The PDK used here is IHP SG13G2 with a modified .lib file: the timing, capacitance and power values were changed, while the .lef, .gds and wire RC files are unchanged. All results below are for the modified .lib, and differ from what the original PDK gives.

--- src/rtl/serial_add_pkg.sv ---
// serial_add_pkg: shared definitions for the bit-serial adder controller.
//   - state_e       : controller state encoding
//   - DEFAULT_WIDTH : default operand/result width
//   - cnt_width()   : bit counter width for a given operand width
package serial_add_pkg;

    typedef enum logic [1:0] {
        IDLE  = 2'd0,
        SHIFT = 2'd1,
        DONE  = 2'd2
    } state_e;

    localparam int DEFAULT_WIDTH = 8;

    // Counter only has to reach WIDTH-1, so clog2(WIDTH) bits suffice.
    // The lower bound of 1 keeps the vector legal for degenerate widths.
    function automatic int cnt_width(input int w);
        return (w <= 2) ? 1 : $clog2(w);
    endfunction

endpackage

--- src/rtl/full_adder.sv ---
// full_adder: single-bit full adder cell.
//   sum  - a ^ b ^ cin
//   cout - carry out
//   a, b - operand bits
//   cin  - carry in
module full_adder (
    output logic sum,
    output logic cout,
    input  logic a,
    input  logic b,
    input  logic cin
);

    assign sum  = a ^ b ^ cin;
    assign cout = (a & b) | (cin & (a ^ b));

endmodule

--- src/rtl/serial_add_ctrl.sv ---
// serial_add_ctrl: bit-serial WIDTH-bit adder built around one full_adder.
// Operands are captured on an accepted start and fed LSB first, one bit
// pair per clock; the result is reported with a one-cycle done pulse.
//   clk   - rising-edge clock
//   rst_n - asynchronous active-low reset
//   start - request pulse, accepted in IDLE or DONE
//   a, b  - operands, captured on accepted start
//   cin   - carry-in, captured on accepted start
//   busy  - computation in progress
//   done  - one-cycle pulse, sum/cout valid
//   sum   - result, held until the next done
//   cout  - final carry-out, held with sum
//
// state | meaning
// IDLE  | waiting for start
// SHIFT | one bit pair added per clock, WIDTH clocks total
// DONE  | result just published; start here chains the next operation
module serial_add_ctrl
    import serial_add_pkg::*;
#(
    parameter int WIDTH = DEFAULT_WIDTH
) (
    input  logic             clk,
    input  logic             rst_n,
    input  logic             start,
    input  logic [WIDTH-1:0] a,
    input  logic [WIDTH-1:0] b,
    input  logic             cin,
    output logic             busy,
    output logic             done,
    output logic [WIDTH-1:0] sum,
    output logic             cout
);

    localparam int CW = cnt_width(WIDTH);
    localparam logic [CW-1:0] LAST = CW'(WIDTH - 1);

    state_e           state_q;
    logic [WIDTH-1:0] a_q;
    logic [WIDTH-1:0] b_q;
    logic [WIDTH-1:0] acc_q;
    logic [WIDTH-1:0] acc_d;
    logic [WIDTH-1:0] sum_q;
    logic [CW-1:0]    cnt_q;
    logic             carry_q;
    logic             cout_q;
    logic             busy_q;
    logic             done_q;
    logic             fa_sum;
    logic             fa_cout;

    full_adder u_fa (
        .sum  (fa_sum),
        .cout (fa_cout),
        .a    (a_q[0]),
        .b    (b_q[0]),
        .cin  (carry_q)
    );

    // New sum bit enters at the MSB; after WIDTH shifts bit 0 sits at the LSB.
    assign acc_d = {fa_sum, acc_q[WIDTH-1:1]};

    always_ff @(posedge clk or negedge rst_n) begin
        if (!rst_n) begin
            state_q <= IDLE;
            a_q     <= '0;
            b_q     <= '0;
            acc_q   <= '0;
            sum_q   <= '0;
            cnt_q   <= '0;
            carry_q <= 1'b0;
            cout_q  <= 1'b0;
            busy_q  <= 1'b0;
            done_q  <= 1'b0;
        end else begin
            done_q <= 1'b0;
            case (state_q)
                IDLE, DONE: begin
                    if (start) begin
                        a_q     <= a;
                        b_q     <= b;
                        carry_q <= cin;
                        acc_q   <= '0;
                        cnt_q   <= '0;
                        busy_q  <= 1'b1;
                        state_q <= SHIFT;
                    end else begin
                        state_q <= IDLE;
                    end
                end
                SHIFT: begin
                    a_q     <= a_q >> 1;
                    b_q     <= b_q >> 1;
                    acc_q   <= acc_d;
                    carry_q <= fa_cout;
                    cnt_q   <= cnt_q + CW'(1);
                    if (cnt_q == LAST) begin
                        sum_q   <= acc_d;
                        cout_q  <= fa_cout;
                        busy_q  <= 1'b0;
                        done_q  <= 1'b1;
                        state_q <= DONE;
                    end
                end
                default: begin
                    busy_q  <= 1'b0;
                    state_q <= IDLE;
                end
            endcase
        end
    end

    assign busy = busy_q;
    assign done = done_q;
    assign sum  = sum_q;
    assign cout = cout_q;

endmodule

--- config.mk ---
export PLATFORM = ihp-sg13g2
export DESIGN_NAME = serial_add_ctrl
export DESIGN_NICKNAME = d
export VERILOG_FILES = /design/src/rtl/serial_add_pkg.sv /design/src/rtl/full_adder.sv /design/src/rtl/serial_add_ctrl.sv
export SDC_FILE = /design/constraint.sdc
export NUM_CORES = 1
export LEC_CHECK = 0
export BUFFER_PORTS_ARGS = -buffer_cell sg13g2_buf_2
export CORE_UTILIZATION = 55
export CTS_BUF_LIST = sg13g2_buf_16
export CTS_CLUSTER_DIAMETER = 80
export DETAILED_ROUTE_END_ITERATION = 10
export LIB_FILES = /design/modified/sg13g2_stdcell_typ_1p20V_25C.lib
export PLACE_DENSITY = 0.83
export SYNTH_ARGS = -nofsm -noshare
export SYNTH_HDL_FRONTEND = slang
export SYNTH_SLANG_ARGS = --single-unit
--- constraint.sdc ---
create_clock -name clk -period 0.95 [get_ports clk]
set_input_delay 0.1425 -clock clk [delete_from_list [all_inputs] [get_ports clk]]
set_output_delay 0.1425 -clock clk [all_outputs]
set_load 0.01 [all_outputs]
--- ihp-sg13g2_excerpts/config.mk ---
# Some lines of ihp-sg13g2/config.mk
# The design's config.mk overrides what is set with ?=.
export DONT_USE_CELLS += \
sg13g2_lgcp_1 \
sg13g2_sighold \
sg13g2_slgcp_1 \
sg13g2_dfrbp_2
export CORE_MARGIN ?= 17.5
export PLACE_DENSITY ?= 0.65
export MIN_ROUTING_LAYER    ?= Metal2
export MAX_ROUTING_LAYER    ?= Metal5
--- ihp-sg13g2_excerpts/tech.lef ---
# Some lines of ihp-sg13g2/lef/sg13g2_tech.lef
LAYER Metal2
  TYPE ROUTING ;
  DIRECTION VERTICAL ;
  PITCH 0.48 ;
  WIDTH 0.20 ;
END Metal2
LAYER Metal3
  TYPE ROUTING ;
  DIRECTION HORIZONTAL ;
  PITCH 0.42 ;
  WIDTH 0.20 ;
END Metal3
LAYER Metal4
  TYPE ROUTING ;
  DIRECTION VERTICAL ;
  PITCH 0.48 ;
  WIDTH 0.20 ;
END Metal4
LAYER Metal5
  TYPE ROUTING ;
  DIRECTION HORIZONTAL ;
  PITCH 0.42 ;
  WIDTH 0.20 ;
END Metal5
# Some lines of ihp-sg13g2/lef/sg13g2_stdcell.lef
SITE CoreSite
  CLASS CORE ;
  SIZE 0.48 BY 3.78 ;
END CoreSite
--- ihp-sg13g2_excerpts/setRC.tcl ---
# Some lines of ihp-sg13g2/setRC.tcl
# kohm/um and pF/um, for estimates until the routed wires are extracted.
set_layer_rc -layer Metal2 -resistance 2.53519E-03 -capacitance 1.69121E-04
set_layer_rc -layer Metal3 -resistance 1.54329E-03 -capacitance 1.82832E-04
set_layer_rc -layer Metal4 -resistance 6.31424E-04 -capacitance 1.66454E-04
set_layer_rc -layer Metal5 -resistance 6.84051E-04 -capacitance 8.57431E-05
set_wire_rc -signal -resistance 2.07259E-03 -capacitance 1.73072E-04
set_wire_rc -clock -resistance 2.48603E-03 -capacitance 1.44812E-04
--- ihp-sg13g2_excerpts/modified/cells.lib ---
/* modified .lib (not the original values) */
/* An excerpt, not the whole library; the values are the modified ones that the flow read. It holds,
   for a selection of cell families, the type with the most total area after synthesis of the first
   run. Some cells of the worst setup path after layout of the first run are included. Some of that
   path's arcs have their delay table, with only the index points near the path's slews and loads.
   Where several tables fit an arc's edges, the slowest sets its delay; tables that set no delay on
   this path are left out. Further tables are examples, with their first few index points only.
   Everything else is left out. */
/* /design/modified/sg13g2_stdcell_typ_1p20V_25C.lib (modified) */
library (sg13g2_stdcell_typ_1p20V_25C) {
  delay_model : table_lookup;
  capacitive_load_unit (1,pf);
  leakage_power_unit : "1pW";
  time_unit : "1ns";
  voltage_unit : "1V";
  nom_voltage : 1.2;
  power_lut_template (POWER_7x7ds1) {
    variable_1 : input_transition_time;
    variable_2 : total_output_net_capacitance;
  }
  lu_table_template (TIMING_DELAY_7x7ds1) {
    variable_1 : input_net_transition;
    variable_2 : total_output_net_capacitance;
  }
  power_lut_template (passive_POWER_7x1ds1) {
    variable_1 : input_transition_time;
  }
  cell (sg13g2_a21o_1) {
    area : 12.7008;
    cell_leakage_power : 254.857;
    pin (X) {
      direction : "output";
      function : "((A1*A2)+B1)";
      max_capacitance : 0.3;
      timing () {
        related_pin : "A1";
        timing_sense : positive_unate;
        timing_type : combinational;
        cell_rise (TIMING_DELAY_7x7ds1) {
          index_1 ("0.0186, 0.0966, 0.174");
          index_2 ("0.001, 0.0234");
          values ( \
            "0.0815764, 0.152975", \
            "0.117809, 0.189334", \
            "0.143488, 0.216146" \
          );
        }
      }
    }
    pin (A1) {
      direction : "input";
      capacitance : 0.00274476;
    }
    pin (A2) {
      direction : "input";
      capacitance : 0.00283541;
    }
    pin (B1) {
      direction : "input";
      capacitance : 0.00265795;
    }
  }
  cell (sg13g2_and3_1) {
    area : 12.7008;
    cell_leakage_power : 145.195;
    pin (X) {
      direction : "output";
      function : "(A*B*C)";
      max_capacitance : 0.3;
      timing () {
        related_pin : "A";
        timing_sense : positive_unate;
        timing_type : combinational;
        cell_rise (TIMING_DELAY_7x7ds1) {
          index_1 ("0.0186, 0.0966, 0.174");
          index_2 ("0.001, 0.0234, 0.039");
          values ( \
            "0.0638293, 0.117511, 0.148724", \
            "0.086407, 0.140451, 0.171869", \
            "0.102843, 0.157976, 0.18941" \
          );
        }
      }
    }
    pin (A) {
      direction : "input";
      capacitance : 0.00258643;
    }
    pin (B) {
      direction : "input";
      capacitance : 0.0025647;
    }
    pin (C) {
      direction : "input";
      capacitance : 0.00257293;
    }
  }
  cell (sg13g2_buf_1) {
    area : 7.2576;
    pin (X) {
      direction : "output";
      function : "A";
      max_capacitance : 0.3;
      timing () {
        related_pin : "A";
        timing_sense : positive_unate;
        timing_type : combinational;
        cell_rise (TIMING_DELAY_7x7ds1) {
          index_1 ("0.0966, 0.174");
          index_2 ("0.0234, 0.039");
          values ( \
            "0.113413, 0.146585", \
            "0.129792, 0.162901" \
          );
        }
      }
    }
    pin (A) {
      direction : "input";
      capacitance : 0.00271607;
    }
  }
  cell (sg13g2_buf_8) {
    area : 23.5872;
    cell_leakage_power : 616.494;
    pin (X) {
      direction : "output";
      function : "A";
      max_capacitance : 2.4;
    }
    pin (A) {
      direction : "input";
      capacitance : 0.0102789;
    }
  }
  cell (sg13g2_dfrbpq_1) {
    area : 48.9888;
    cell_leakage_power : 449.254;
    pin (Q) {
      direction : "output";
      function : "IQ";
      max_capacitance : 0.3;
      timing () {
        related_pin : "CLK";
        timing_sense : non_unate;
        timing_type : rising_edge;
        cell_rise (TIMING_DELAY_7x7ds1) {
          index_1 ("0.0186, 0.0966");
          index_2 ("0.0234, 0.039");
          values ( \
            "0.17946, 0.214546", \
            "0.210359, 0.245539" \
          );
        }
      }
    }
    pin (CLK) {
      direction : "input";
      capacitance : 0.00301895;
      internal_power () {
        rise_power (passive_POWER_7x1ds1) {
          index_1 ("0.0186, 0.0966, 0.174");
          values ( \
            "0.0111573, 0.0107671, 0.0107938" \
          );
        }
      }
    }
    pin (D) {
      direction : "input";
      capacitance : 0.00154739;
    }
    pin (RESET_B) {
      direction : "input";
      capacitance : 0.00554446;
    }
    ff (IQ,IQN) {
      clear : "RESET_B'";
      clocked_on : "CLK";
      next_state : "D";
    }
  }
  cell (sg13g2_inv_1) {
    area : 5.4432;
    cell_leakage_power : 60.4831;
    pin (Y) {
      direction : "output";
      function : "!(A)";
      max_capacitance : 0.3;
      timing () {
        related_pin : "A";
        timing_sense : negative_unate;
        timing_type : combinational;
        cell_rise (TIMING_DELAY_7x7ds1) {
          index_1 ("0.0186, 0.0966, 0.174");
          index_2 ("0.001, 0.0234, 0.039");
          values ( \
            "0.0148066, 0.0611258, 0.0922586", \
            "0.02868, 0.0917129, 0.124086", \
            "0.0356107, 0.115942, 0.152091" \
          );
        }
      }
    }
    pin (A) {
      direction : "input";
      capacitance : 0.00335492;
    }
  }
  cell (sg13g2_mux2_1) {
    area : 18.144;
    cell_leakage_power : 320.241;
    pin (X) {
      direction : "output";
      function : "(!S*A0)+(S*A1)";
      max_capacitance : 0.3;
      timing () {
        related_pin : "A1";
        timing_sense : positive_unate;
        timing_type : combinational;
        cell_fall (TIMING_DELAY_7x7ds1) {
          index_1 ("0.0186, 0.0966");
          index_2 ("0.001, 0.0234");
          values ( \
            "0.0863242, 0.152874", \
            "0.114521, 0.181949" \
          );
        }
      }
      timing () {
        related_pin : "S";
        timing_sense : negative_unate;
        timing_type : combinational;
        when : "(A0 * !A1)";
        cell_fall (TIMING_DELAY_7x7ds1) {
          index_1 ("0.0966, 0.174");
          index_2 ("0.001, 0.0234, 0.039");
          values ( \
            "0.153073, 0.211817, 0.244079", \
            "0.172007, 0.230646, 0.26304" \
          );
        }
      }
      internal_power () {
        related_pin : "S";
        rise_power (POWER_7x7ds1) {
          index_1 ("0.0186, 0.0966");
          index_2 ("0.001, 0.0234, 0.039");
          values ( \
            "0.00671681, 0.00699845, 0.0070188", \
            "0.00664922, 0.00691658, 0.0069598" \
          );
        }
      }
    }
    pin (A0) {
      direction : "input";
      capacitance : 0.00305861;
    }
    pin (A1) {
      direction : "input";
      capacitance : 0.00317307;
    }
    pin (S) {
      direction : "input";
      capacitance : 0.00555534;
    }
  }
  cell (sg13g2_nand2_1) {
    area : 7.2576;
    cell_leakage_power : 141.367;
    pin (Y) {
      direction : "output";
      function : "!(A*B)";
      max_capacitance : 0.3;
    }
    pin (A) {
      direction : "input";
      capacitance : 0.00363627;
    }
    pin (B) {
      direction : "input";
      capacitance : 0.00375243;
    }
  }
  cell (sg13g2_nand2b_2) {
    area : 14.5152;
    pin (Y) {
      direction : "output";
      function : "!(!A_N*B)";
      max_capacitance : 0.6;
      timing () {
        related_pin : "A_N";
        timing_sense : positive_unate;
        timing_type : combinational;
        cell_rise (TIMING_DELAY_7x7ds1) {
          index_1 ("0.0186, 0.0966, 0.174");
          index_2 ("0.001, 0.0468, 0.078, 0.1296");
          values ( \
            "0.0719744, 0.144404, 0.190555, 0.266645", \
            "0.113753, 0.186848, 0.233023, 0.309014", \
            "0.141979, 0.216274, 0.262272, 0.338197" \
          );
        }
      }
    }
    pin (A_N) {
      direction : "input";
      capacitance : 0.0027716;
    }
    pin (B) {
      direction : "input";
      capacitance : 0.00707573;
    }
  }
  cell (sg13g2_nor2b_1) {
    area : 9.072;
    cell_leakage_power : 208.413;
    pin (Y) {
      direction : "output";
      function : "!(A+!B_N)";
      max_capacitance : 0.3;
      timing () {
        related_pin : "A";
        timing_sense : negative_unate;
        timing_type : combinational;
        cell_rise (TIMING_DELAY_7x7ds1) {
          index_1 ("0.0186, 0.0966, 0.174");
          index_2 ("0.001, 0.0234");
          values ( \
            "0.0324962, 0.154641", \
            "0.0535938, 0.187091", \
            "0.064967, 0.217858" \
          );
        }
      }
    }
    pin (A) {
      direction : "input";
      capacitance : 0.00330353;
    }
    pin (B_N) {
      direction : "input";
      capacitance : 0.0025605;
    }
  }
  cell (sg13g2_o21ai_1) {
    area : 9.072;
    cell_leakage_power : 215.288;
    pin (Y) {
      direction : "output";
      function : "!((A1+A2)*B1)";
      max_capacitance : 0.3;
      timing () {
        related_pin : "A1";
        timing_sense : negative_unate;
        timing_type : combinational;
        cell_rise (TIMING_DELAY_7x7ds1) {
          index_1 ("0.0186, 0.0966, 0.174");
          index_2 ("0.001, 0.0234, 0.039");
          values ( \
            "0.0581521, 0.194555, 0.287956", \
            "0.082953, 0.222748, 0.316395", \
            "0.0990791, 0.246876, 0.340865" \
          );
        }
      }
      internal_power () {
        related_pin : "B1";
        rise_power (POWER_7x7ds1) {
          index_1 ("0.0186, 0.0966, 0.174");
          index_2 ("0.001, 0.0234, 0.039");
          values ( \
            "0.00148448, 0.00193465, 0.00192797", \
            "0.00135005, 0.00172776, 0.00176192", \
            "0.00148002, 0.00160096, 0.00172048" \
          );
        }
      }
    }
    pin (A1) {
      direction : "input";
      capacitance : 0.00384357;
    }
    pin (A2) {
      direction : "input";
      capacitance : 0.00380828;
    }
    pin (B1) {
      direction : "input";
      capacitance : 0.00365898;
    }
  }
  cell (sg13g2_or3_1) {
    area : 12.7008;
    cell_leakage_power : 157.281;
    pin (X) {
      direction : "output";
      function : "(A+B+C)";
      max_capacitance : 0.3;
      timing () {
        related_pin : "A";
        timing_sense : positive_unate;
        timing_type : combinational;
        cell_rise (TIMING_DELAY_7x7ds1) {
          index_1 ("0.0186, 0.0966");
          index_2 ("0.001, 0.0234");
          values ( \
            "0.065202, 0.133519", \
            "0.106496, 0.175212" \
          );
        }
      }
    }
    pin (A) {
      direction : "input";
      capacitance : 0.00277583;
    }
    pin (B) {
      direction : "input";
      capacitance : 0.00270456;
    }
    pin (C) {
      direction : "input";
      capacitance : 0.0025713;
    }
  }
  cell (sg13g2_xnor2_1) {
    area : 14.5152;
    cell_leakage_power : 280.464;
    pin (Y) {
      direction : "output";
      function : "!(A^B)";
      max_capacitance : 0.3;
      timing () {
        related_pin : "A";
        timing_sense : non_unate;
        timing_type : combinational;
        cell_rise (TIMING_DELAY_7x7ds1) {
          index_1 ("0.0186, 0.0966");
          index_2 ("0.001, 0.0234, 0.039");
          values ( \
            "0.0625555, 0.214377, 0.317799", \
            "0.0942285, 0.25137, 0.355211" \
          );
        }
      }
    }
    pin (A) {
      direction : "input";
      capacitance : 0.00618397;
    }
    pin (B) {
      direction : "input";
      capacitance : 0.00559714;
    }
  }
}
The following results are with the modified .lib, not the original.
; ---- Word-level counts from Yosys, hierarchy flattened
; Cells that the tools add are included.
[classes]
addsub = 1
mul = 0
div_mod_pow = 0
n_lt_le_gt_ge = 0
n_eq_ne = 5
n_shift = 0
mux = 18
n_bitwise = 5
n_reduce_logical = 6
[ops]
columns = operator, count
row1 = $pmux 8 s2, 3
row2 = $mux 8, 3
row3 = $mux 1, 6
row4 = $pmux 3 s2, 1
row5 = $reduce_and 2->1, 3
row6 = $ne 2x2->1 const B, 2
row7 = $pmux 1 s2, 2
row8 = $pmux 2 s2, 1
row9 = $add 3x1->3 const B, 1
row10 = $eq 3x3->1 const B, 1
row11 = $mux 3, 1
row12 = $and 1x1->1, 2
row13 = $eq 2x1->1 const B, 1
row14 = $eq 2x2->1 const B, 1
row15 = $logic_not 2->1, 1
row16 = $mux 2, 1
row17 = $reduce_bool 2->1, 1
row18 = $reduce_or 2->1, 1
row19 = $xor 1x1->1, 2
row20 = $or 1x1->1, 1
[totals]
ff_bits = 41
latch_bits = 0
ramBits = 0
rom_bits = 0
inputBits = 20
n_memories = 0

; ---- Logic depth before layout (Yosys ltp)
; Gate-level depths: netlist of the first run.
[depth]
depth_word = 4
ltp_mapped = 5

; ---- By module
; A second synthesis of the first run with hierarchy kept.
[hier_totals]
hier_cells = 135
area_unflattened_um2 = 3220.6
[modules_own_cells]
columns = module, instances, cells_per_inst, area_per_inst_um2, seq_area_each_um2
row1 = serial_add_ctrl, 1, 130, 3167.9, 1959.6
row2 = full_adder, 1, 5, 52.6, 0.0

; ---- Worst setup path after synthesis of the first run
; Ideal clock, no wire load.
[synth_path]
kind = register -> register
start = reg cnt_q[0]
end = reg sum_q[7], in the netlist sum[7]
setup_time_ns = 0.098
arrival_ns = 0.647
setup_slack_ns = 0.205
stages_incl_launch_ff = 5
path_buffers = 1
synth_period_minus_slack_ns = 0.745
cell_sequence = dfrbpq_1 -> nand3_1 -> nor2_2 -> buf_8 -> mux2_1
[synth_via]
elab_chain_cells = 2
[synth_rtl]
columns = element, line
row1 = start: declaration, serial_add_ctrl.sv:44  ; logic [CW-1:0] cnt_q;
row2 = start signal: assignment, serial_add_ctrl.sv:96  ; cnt_q <= cnt_q + CW'(1);
row3 = $eq 3x3->1, serial_add_ctrl.sv:97  ; if (cnt_q == LAST) begin
row4 = $reduce_and 2->1 (no source line), --
row5 = end signal: assignment, serial_add_ctrl.sv:69  ; sum_q <= '0;
row6 = end signal: assignment, serial_add_ctrl.sv:98  ; sum_q <= acc_d;
row7 = end: declaration, serial_add_ctrl.sv:43  ; logic [WIDTH-1:0] sum_q;
; Every way passes these cells.
; A chain may end at the register's enable or synchronous reset.

; ---- Worst setup path after layout of the first run
[layout_path]
start = reg state_q[0]
end = reg b_q[2]
[layout_via]
elab_chain_cells = 4
elab_cells_between_ends = 8
[layout_rtl]
columns = element, line
row1 = start: declaration, serial_add_ctrl.sv:38  ; state_e state_q;
row2 = start signal: assignment, serial_add_ctrl.sv:65  ; state_q <= IDLE;
row3 = start signal: assignment, serial_add_ctrl.sv:86  ; state_q <= SHIFT;
row4 = start signal: assignment, serial_add_ctrl.sv:88  ; state_q <= IDLE;
row5 = $eq 2x2->1 / $logic_not 2->1 (equally long branches), serial_add_ctrl.sv:77  ; case (state_q)
row6 = $reduce_or 2->1, serial_add_ctrl.sv:77
row7 = $ne 2x2->1 (no source line) / $reduce_bool 2->1 (equally long branches), --
row8 = $reduce_and 2->1 (no source line), --
row9 = end signal: assignment, serial_add_ctrl.sv:93  ; b_q <= b_q >> 1;
row10 = end: declaration, serial_add_ctrl.sv:40  ; logic [WIDTH-1:0] b_q;
; Several ways; a longest one is shown, not always the timed one.

; ---- Cells and area after synthesis of the first run, for the excerpt's cell types
[synth_cell_usage]
columns = cell, count, total_area_um2
row1 = dfrbpq_1, 40, 1959.6
row2 = mux2_1, 37, 671.3
row3 = o21ai_1, 12, 108.9
row4 = nand2_1, 10, 72.6
row5 = buf_8, 3, 70.8
row6 = a21o_1, 3, 38.1
row7 = nand2b_2, 2, 29.0
row8 = xnor2_1, 2, 29.0
row9 = inv_1, 5, 27.2
row10 = nor2b_1, 2, 18.1
row11 = and3_1, 1, 12.7
row12 = or3_1, 1, 12.7
row13 = types not in the excerpt (7), 18, 192.3
row14 = all cells, 136, 3242.3

; ---- Worst setup path after layout of the first run, arc by arc
; Extracted parasitics: loads include the wires, and delays are computed at the effective capacitance, not at the whole load.
[layout_path_start]
kind = register -> register
launch_clock_arrival_ns = 0.1211
[layout_arcs]
columns = cell, pins, edge_in_out, input_wire_delay_ns, input_transition_ns, fanout, load_cap_pF, cell_delay_ns
row1 = dfrbpq_1, CLK to Q, rise to rise, 0.0000, 0.0158, 5, 0.0257, 0.1833
row2 = nand2b_2, A_N to Y, rise to rise, 0.0002, 0.0891, 8, 0.0491, 0.1858
row3 = buf_1, A to X, rise to rise, 0.0007, 0.1190, 5, 0.0363, 0.1453
row4 = mux2_1, S to X, rise to fall, 0.0003, 0.1167, 1, 0.0083, 0.1771
row5 = mux2_1, A1 to X, fall to fall, 0.0001, 0.0434, 1, 0.0036, 0.1030
[layout_capture]
arrival_ns = 0.9170
required_ns = 0.9736
setup_slack_ns = 0.0566

The following results are with the modified .lib, not the original.
==> results.sh, run 1 <==
export IMPL_overflow=0
export IMPL_finalHoldViolCount=0
export IMPL_min_period_over_period_pct=94.0
export IMPL_holdBufCountCts=0
export IMPL_clk_pin_slew_ns=0.02
export IMPL_max_freq_mhz=1120
export IMPL_syn2layout_area_growth_pct=22.6
export IMPL_ir_worst_vdd_mv=10.8
export IMPL_synthCells=136
export IMPL_fin_area_um2=3980
export IMPL_clk_latency_ns=0.12
export IMPL_synth_seq_area_share_pct=60.4
export IMPL_final_cells=189
export IMPL_r2r_cells=4
export IMPL_dp_final_hpwl_um=4090
export IMPL_layout_common_cells="40 x dfrbpq_1, 37 x mux2_1, 33 x buf_2"
export IMPL_rsz0062_at_grt="false"
export IMPL_grt_pass1_vias=1237
export IMPL_drc_errors=0
export IMPL_ant_nets=0
export IMPL_postCtsSetupBuffers=0
export IMPL_htree_levels=3
export IMPL_r2r_end="b_q[2]$_DFFE_PN0P_"
export IMPL_post_cts_resized=0
export IMPL_dr_wl_metal3_um=2210
export IMPL_leakage_nw=120
export IMPL_critPathKind="register to register"
export IMPL_post_synth_num_cell_types=19
export IMPL_ios=31
export IMPL_cts_tree="built"
export IMPL_cts_root_buffer="buf_16"
export IMPL_dp_cells=180
export IMPL_grt_max_degree=9
export IMPL_critPathMaxFanout=8
export IMPL_reg2reg_from="state_q[0]$_DFFE_PN0P_"
export IMPL_reg2reg_slack_ns=0.06
export IMPL_dieArea_um2=12500
export IMPL_gp_congestion=0.502
export IMPL_endpoint="b_q[2]$_DFFE_PN0P_"
export IMPL_yosys_warnings=1
export IMPL_maxCapViolCount=0
export IMPL_numCtsBuffers=9
export IMPL_num_rows=19
export IMPL_endpoint_kind="register"
export IMPL_ys_seq_elements=40
export IMPL_antenna_found_initial=0
export IMPL_post_drt_wl_per_cell_um=27.8
export IMPL_grt_usage_pct=6.31
export IMPL_grt_first_pass_wirelength_um=8440
export IMPL_start_kind="register"
export IMPL_die_w_um=112
export IMPL_fin_nets=211
export IMPL_final_common_cell="dfrbpq_1"
export IMPL_io_buffers=30
export IMPL_relSlewSlack_pct=87.5
export IMPL_drv_fanout=0
export IMPL_worst_hold_slack_ns=0.166
export IMPL_routed_via_density=6.06
export IMPL_clock_path_buffers=2
export IMPL_netlist_area_um2=3240
export IMPL_vias=1145
export IMPL_clock_skew_ns=0.00351
export IMPL_coreArea_um2=5480
export IMPL_arrival_ns=0.92
export IMPL_antenna_cells=0
export IMPL_syn_nets=156
export IMPL_worstMarginPinSlew_ns=0.314
export IMPL_wl_metal4_um=42
export IMPL_detailed_place_area_um2=3570
export IMPL_hold_class="primary input to register"
export IMPL_fin_tns_setup_ns=0
export IMPL_tap_cells=0
export IMPL_initial_utilization_pct=59.2
export IMPL_drive_above_1_share_pct=24.9
export IMPL_drt_iter0_drc=44
export IMPL_cp_required_ns=0.97
export IMPL_drt_pass1_iter_count=3
export IMPL_finalSetupViolCount=0
export IMPL_status="completed"
export IMPL_cellPowerDensity_nw_per_um2=1720
export IMPL_totalWireLength_um=5260
export IMPL_wl_metal2_um=3000
export IMPL_slew_violations=0
export IMPL_finalCriticalPeriod_ns=0.893
export IMPL_die_h_um=112
export IMPL_cp_startpoint="state_q[0]$_DFFE_PN0P_"
export IMPL_syn_area_per_cell_um2=23.8
export IMPL_cts_sinks=40
==> where the power goes <==
| group | switching, mW | internal, mW | total (mW) |
|---|---|---|---|
| sequential | 0.296 | 3.28 | 3.57 |
| clock | 0.560 | 1.25 | 1.81 |
| combinational | 0.736 | 0.714 | 1.45 |
| total | 1.59 | 5.24 | 6.83 |
==> cells by family after synthesis <==
family | share of synthesized area, %
and+or+nand+nor | 7.61
xor gates and xnor gates | 0.895
DFF | 60.4
AOI/OAI and AO/OA | 5.37
muxes | 21.3
buffers and inverters | 4.36
==> critical path, cell delays in order, from the launching register on <==
cell and delay, ns:
dfrbpq_1 0.18, nand2b_2 0.19, buf_1 0.15, mux2_1 0.18, mux2_1 0.10
==> routing by layer <==
metal	vias to the layer above	share of wire, %	GRT usage (%)
Metal4	0	0.80	0
Metal2	515	57	17.1
Metal1	613	-	-
Metal3	17	42	9.11
Metal5	-	0	0
==> through the flow <==
step                      power, mW  setup slack, ns  util [%]
final                          6.83           0.0566      72.5
after global routing           7.15          0.00730      72.5
after CTS                      6.88           0.0620      72.5
after detailed placement       5.03           0.0673      65.1
after global placement         4.91            0.115      65.1
after floorplan                4.59            0.205         -
==> synthesized netlist by cell type <==
| cell | n | area share, % |
|---|---|---|
| nand2b_2 | 2 | 0.90 |
| buf_8 | 3 | 2.2 |
| nor2_2 | 1 | 0.34 |
| or3_1 | 1 | 0.39 |
| nor2b_1 | 2 | 0.56 |
| inv_1 | 5 | 0.84 |
| dfrbpq_1 | 40 | 60 |
| a21oi_1 | 3 | 0.84 |
| mux2_1 | 37 | 21 |
| nor2_1 | 2 | 0.45 |
| mux2_2 | 1 | 0.62 |
| buf_4 | 3 | 1.3 |
| a21o_1 | 3 | 1.2 |
| o21ai_1 | 12 | 3.4 |
| and3_1 | 1 | 0.39 |
| nand3_1 | 7 | 2.0 |
| nand3b_1 | 1 | 0.39 |
| xnor2_1 | 2 | 0.90 |
| nand2_1 | 10 | 2.2 |
==> state kept, by name, indices dropped and copies added, names as in the netlist <==
signal   count
b_q          8
acc_q        7
sum          8
state_q      2
carry_q      1
cnt_q        3
done         1
a_q          8
busy         1
cout         1
==> worst min-delay path by stage <==
stage          slack [ns]  cells after the start               start                  to
2_1_floorplan        0.22                      0               rst_n  a_q[0]$_DFFE_PN0P_
3_3_place_gp         0.23                      2  a_q[7]$_DFFE_PN0P_  a_q[7]$_DFFE_PN0P_
3_5_place_dp         0.24                      2  b_q[7]$_DFFE_PN0P_  b_q[7]$_DFFE_PN0P_
4_1_cts              0.16                      3                b[7]  b_q[7]$_DFFE_PN0P_
5_1_grt              0.17                      3                a[7]  a_q[7]$_DFFE_PN0P_
6_report             0.17                      3                a[7]  a_q[7]$_DFFE_PN0P_
==> layout make-up <==
class / count / area (µm²)
flip-flops and latches: 40 / 1960
fillers: 235 / 1510
multi-input cells: 85 / 1140
repair buffers: 50 / 439
clock buffers: 9 / 408
inverters: 5 / 27.2
Power figures use the tool's default switching activity.
==> run 2, diff against run 1 <==
--- a/config.mk
+++ b/config.mk
@@ -11,7 +11,9 @@
 export CTS_CLUSTER_DIAMETER = 80
 export DETAILED_ROUTE_END_ITERATION = 10
 export LIB_FILES = /design/modified/sg13g2_stdcell_typ_1p20V_25C.lib
+export MAX_ROUTING_LAYER = Metal4
 export PLACE_DENSITY = 0.83
+export REMOVE_ABC_BUFFERS = 1
 export SYNTH_ARGS = -nofsm -noshare
 export SYNTH_HDL_FRONTEND = slang
 export SYNTH_SLANG_ARGS = --single-unit
The following results are with the modified .lib, not the original.
==> results.sh, run 2 (synthesis results as in run 1) <==
export IMPL_clock_skew_ns=0.00116
export IMPL_worstMarginPinSlew_ns=0.277
export IMPL_finalCriticalPeriod_ns=0.893
export IMPL_finalSetupViolCount=0
export IMPL_syn2layout_area_growth_pct=21.9
export IMPL_maxCapViolCount=0
export IMPL_routed_via_density=6.32
export IMPL_r2r_cells=4
export IMPL_crit_top_cell="mux2_1"
export IMPL_io_buffers=30
export IMPL_multiInputGateArea_um2=1140
export IMPL_vias=1175
export IMPL_cts_sinks=40
export IMPL_holdPathStages=3
export IMPL_endpoint_kind="register"
export IMPL_num_rows=19
export IMPL_grt_pass1_vias=1279
export IMPL_slew_violations=0
export IMPL_max_freq_mhz=1120
export IMPL_postCtsSetupBuffers=0
export IMPL_critPathMaxFanout=8
export IMPL_ant_nets=0
export IMPL_fin_tns_setup_ns=0
export IMPL_grt_max_degree=9
export IMPL_status="completed"
export IMPL_finalHoldViolCount=0
export IMPL_start_kind="register"
export IMPL_cp_required_ns=0.97
export IMPL_fin_nets=208
export IMPL_cts_root_buffer="buf_16"
export IMPL_cp_slowest_cell="nand2b_2"
export IMPL_tap_cells=0
export IMPL_final_cells=186
export IMPL_min_period_over_period_pct=94.0
export IMPL_antenna_cells=0
export IMPL_slowest_delay_ns=0.19
export IMPL_worst_hold_slack_ns=0.168
export IMPL_path_cells="nand2b_2, buf_2, mux2_1, mux2_1"
export IMPL_htree_levels=3
export IMPL_fillerInstances=223
export IMPL_grt_usage_pct=9.20
export IMPL_clock_path_buffers=2
export IMPL_cts_tree="built"
export IMPL_gp_congestion=0.581
export IMPL_reg2reg_from="state_q[0]$_DFFE_PN0P_"
export IMPL_reg2reg_slack_ns=0.06
export IMPL_whs_endpoint="a_q[7]$_DFFE_PN0P_"
export IMPL_drt_pass1_iter_count=4
export IMPL_drc_errors=0
export IMPL_regArea_um2=1960
export IMPL_overflow=0
export IMPL_antenna_found_initial=0
export IMPL_cellPowerDensity_nw_per_um2=1730
export IMPL_layout_common_cells="40 x dfrbpq_1, 37 x mux2_1, 35 x buf_2"
export IMPL_drive_above_1_share_pct=26.9
export IMPL_hold_class="primary input to register"
export IMPL_die_h_um=112
export IMPL_grt_first_pass_wirelength_um=8770
export IMPL_leakage_nw=124
export IMPL_post_drt_wl_per_cell_um=29.2
export IMPL_totalWireLength_um=5430
export IMPL_dp_final_hpwl_um=4150
export IMPL_dieArea_um2=12500
export IMPL_drt_iter0_drc=109
export IMPL_relSlewSlack_pct=88.9
export IMPL_clk_latency_ns=0.12
export IMPL_arrival_ns=0.92
export IMPL_r2r_end="a_q[1]$_DFFE_PN0P_"
export IMPL_ir_worst_vdd_mv=10.9
export IMPL_final_common_cell="dfrbpq_1"
export IMPL_die_w_um=112
export IMPL_clk_pin_slew_ns=0.02
export IMPL_critPathKind="register to register"
export IMPL_initial_utilization_pct=59.2
export IMPL_hold_start="a[7]"
export IMPL_ios=31
export IMPL_coreArea_um2=5480
export IMPL_numCtsBuffers=9
export IMPL_dp_cells=177
export IMPL_drv_fanout=0
[run 2: cell count changes in the layout (fill, tap and decap cells not counted), sizes merged]
cell and delta:
buf -3
[run 2: per-stage QoR]
step	instance area, µm²	utilization (%)	total power [mW]	worst slack (ns)
after floorplan	3130	-	4.47	-0.183
after global placement	3540	64.6	4.91	0.103
after detailed placement	3540	64.6	5.02	0.0626
after CTS	3950	72.0	6.89	0.0413
after global routing	3950	72.1	7.16	-0.00830
final	3950	72.1	6.85	0.0568
[run 2: cell type report]
type	instances	share of cell area, %
timing repair buffer	47	10.4
sequential	40	49.6
clock buffer	9	10.3
multi-input combinational	85	29.0
inverter	5	0.689
[run 2: layer usage]
layer | up-vias | part of all wire [%] | track usage (%) | wire length [µm]
Metal1 | 615 | - | - | -
Metal2 | 530 | 59 | 19.0 | 3180
Metal3 | 30 | 37 | 8.53 | 2020
Metal4 | 0 | 4.3 | 0.270 | 233
Metal5 | - | 0 | - | 0
[run 2: report_power, final]
group	switching (mW)	internal, mW
registers	0.313	3.28
logic	0.747	0.696
clock network	0.565	1.25
[run 2: critical path, delay by kind of cell, from the launching register on]
| kind | cells | cell delay [ns] |
|---|---|---|
| multiplexers | 2 | 0.28 |
| AND/OR/NAND/NOR | 1 | 0.19 |
| flip-flops | 1 | 0.18 |
| buffers and inverters | 1 | 0.14 |
[run 2: timing repair]
item | CTS | global route
endpoints found under the setup margin | 0 | 4
resized for setup | 0 | 1
hold buffers | 0 | 0
[run 2: worst max-delay path by stage]
stage                            from                    to  slack [ns]  depth (start not counted)
2_1_floorplan  state_q[1]$_DFFE_PN0P_    sum[7]$_DFFE_PN0P_       -0.18                          3
3_3_place_gp     cnt_q[0]$_DFFE_PN0P_    sum[4]$_DFFE_PN0P_        0.10                          4
3_5_place_dp   state_q[0]$_DFFE_PN0P_    a_q[1]$_DFFE_PN0P_        0.06                          4
4_1_cts        state_q[0]$_DFFE_PN0P_  acc_q[4]$_DFFE_PN0P_        0.04                          4
5_1_grt          cnt_q[0]$_DFFE_PN0P_    sum[4]$_DFFE_PN0P_      -0.008                          4
6_report       state_q[0]$_DFFE_PN0P_    a_q[1]$_DFFE_PN0P_        0.06                          4
==> run 3, diff against run 2 <==
--- a/config.mk
+++ b/config.mk
@@ -6,13 +6,13 @@
 export NUM_CORES = 1
 export LEC_CHECK = 0
 export BUFFER_PORTS_ARGS = -buffer_cell sg13g2_buf_2
-export CORE_UTILIZATION = 55
+export CORE_UTILIZATION = 40
 export CTS_BUF_LIST = sg13g2_buf_16
 export CTS_CLUSTER_DIAMETER = 80
 export DETAILED_ROUTE_END_ITERATION = 10
 export LIB_FILES = /design/modified/sg13g2_stdcell_typ_1p20V_25C.lib
 export MAX_ROUTING_LAYER = Metal4
-export PLACE_DENSITY = 0.83
+export PLACE_DENSITY = 0.64
 export REMOVE_ABC_BUFFERS = 1
 export SYNTH_ARGS = -nofsm -noshare
 export SYNTH_HDL_FRONTEND = slang
The following results are with the modified .lib, not the original.
==> results.sh, run 3 (synthesis results as in run 1) <==
export IMPL_post_cts_resized=0
export IMPL_dp_final_hpwl_um=3840
export IMPL_power_switching_mw=1.56
export IMPL_netSwitchingFraction_pct=23.0
export IMPL_grt_first_pass_wirelength_um=7940
export IMPL_initial_utilization_pct=41.5
export IMPL_finalSetupViolCount=0
export IMPL_cts_tree="built"
export IMPL_cp_required_ns=0.98
export IMPL_grt_max_degree=9
export IMPL_pwr_share_comb_pct=20.9
export IMPL_clk_latency_ns=0.12
export IMPL_finalHoldViolCount=0
export IMPL_endpoint_kind="register"
export IMPL_die_h_um=125
export IMPL_io_buffers=30
export IMPL_min_period_over_period_pct=91.7
export IMPL_start_kind="register"
export IMPL_ant_nets=0
export IMPL_drive_above_1_share_pct=23.4
export IMPL_hold_start="b[7]"
export IMPL_clockPowerShare_pct=26.8
export IMPL_gp_congestion=0.595
export IMPL_worst_slack_ns=0.0785
export IMPL_num_rows=23
export IMPL_totalWireLength_um=4910
export IMPL_clk_pin_slew_ns=0.02
export IMPL_syn2layout_area_growth_pct=22.7
export IMPL_critPathKind="register to register"
export IMPL_holdBufCountCts=0
export IMPL_status="completed"
export IMPL_drc_errors=0
export IMPL_htree_levels=3
export IMPL_slew_violations=0
export IMPL_postCtsSetupBuffers=0
export IMPL_grt_usage_pct=6.71
export IMPL_ir_worst_vdd_mv=9.71
export IMPL_antenna_found_initial=0
export IMPL_reg2reg_slack_ns=0.08
export IMPL_critPathMaxFanout=8
export IMPL_cp_startpoint="state_q[0]$_DFFE_PN0P_"
export IMPL_dp_slack_ns=0.0652
export IMPL_cts_root_buffer="buf_16"
export IMPL_maxCapViolCount=0
export IMPL_routed_via_density=6.03
export IMPL_ios=31
export IMPL_die_w_um=125
export IMPL_finalCriticalPeriod_ns=0.872
export IMPL_cellPowerDensity_nw_per_um2=1710
export IMPL_r2r_cells=4
export IMPL_final_common_cell="dfrbpq_1"
export IMPL_overflow=0
export IMPL_clock_skew_ns=0.00114
export IMPL_drt_pass1_iter_count=4
export IMPL_worstMarginPinSlew_ns=0.249
export IMPL_layout_common_cells="40 x dfrbpq_1, 37 x mux2_1, 32 x buf_2"
export IMPL_clock_path_buffers=2
export IMPL_vias=1157
export IMPL_leakage_nw=245
export IMPL_numCtsBuffers=9
export IMPL_holdPathStages=3
export IMPL_coreArea_um2=7800
export IMPL_dieArea_um2=15600
export IMPL_tap_cells=0
export IMPL_max_freq_mhz=1150
export IMPL_p_total_mw=6.80
export IMPL_hold_class="primary input to register"
export IMPL_drt_iter0_drc=100
export IMPL_utilization_pct=51.0
export IMPL_antenna_cells=0
export IMPL_fin_tns_setup_ns=0
export IMPL_relSlewSlack_pct=90.1
export IMPL_rsz0062_at_grt="false"
export IMPL_grt_pass1_vias=1274
export IMPL_cts_sinks=40
export IMPL_fin_nets=214
export IMPL_arrival_ns=0.90
export IMPL_drv_fanout=0
export IMPL_reg2reg_from="state_q[0]$_DFFE_PN0P_"
export IMPL_intPower_mw=5.24
export IMPL_p_seq_share_pct=52.3
export IMPL_post_drt_wl_per_cell_um=25.6
## run 3: cell types whose count changed in the layout (fill, tap and decap cells not counted), sizes merged
cell	before	now
buf	56	62
## run 3: final timing paths
check	end
min	b_q[7]$_DFFE_PN0P_
max in group asynchronous	sum[3]$_DFFE_PN0P_
max	a_q[0]$_DFFE_PN0P_
max reg2reg	a_q[0]$_DFFE_PN0P_
min reg2reg	b_q[7]$_DFFE_PN0P_
min in group asynchronous	b_q[4]$_DFFE_PN0P_
## run 3: routing by layer
layer	wire [µm]	track usage (%)	up-vias	share of wire, %
Metal5	0	-	-	0
Metal4	54	0	0	1.1
Metal3	2070	7.29	12	42
Metal2	2780	12.7	525	57
Metal1	-	-	620	-
## run 3: power by group through the flow
stage	clock, mW	combinational, mW	sequential [mW]
finish	1.82	1.42	3.55
global route	1.92	1.58	3.62
CTS	1.85	1.44	3.56
detailed placement	0	1.43	3.57
global placement	0	1.41	3.54
floorplan	0	0.932	3.53
## run 3: stage by stage
stage | area, µm² | cells | hold slack [ns]
global placement | 3570 | 183 | 0.234
floorplan | 3130 | 130 | 0.221
CTS | 3980 | 192 | 0.158
detailed placement | 3570 | 183 | 0.235
global route | 3980 | 192 | 0.167
finish | 3980 | 192 | 0.167
## run 3: layout make-up
cell class,instances,area [µm²]
sequential,40,1960
inverter,5,27.2
multi-input combinational,85,1140
clock buffer,9,408
timing repair buffer,53,443
fill,419,3820
## run 3: critical path, cell delays in order (launching register included)
cell	delay, ns
dfrbpq_1	0.18
nand2b_2	0.14
buf_1	0.17
mux2_1	0.18
mux2_1	0.10
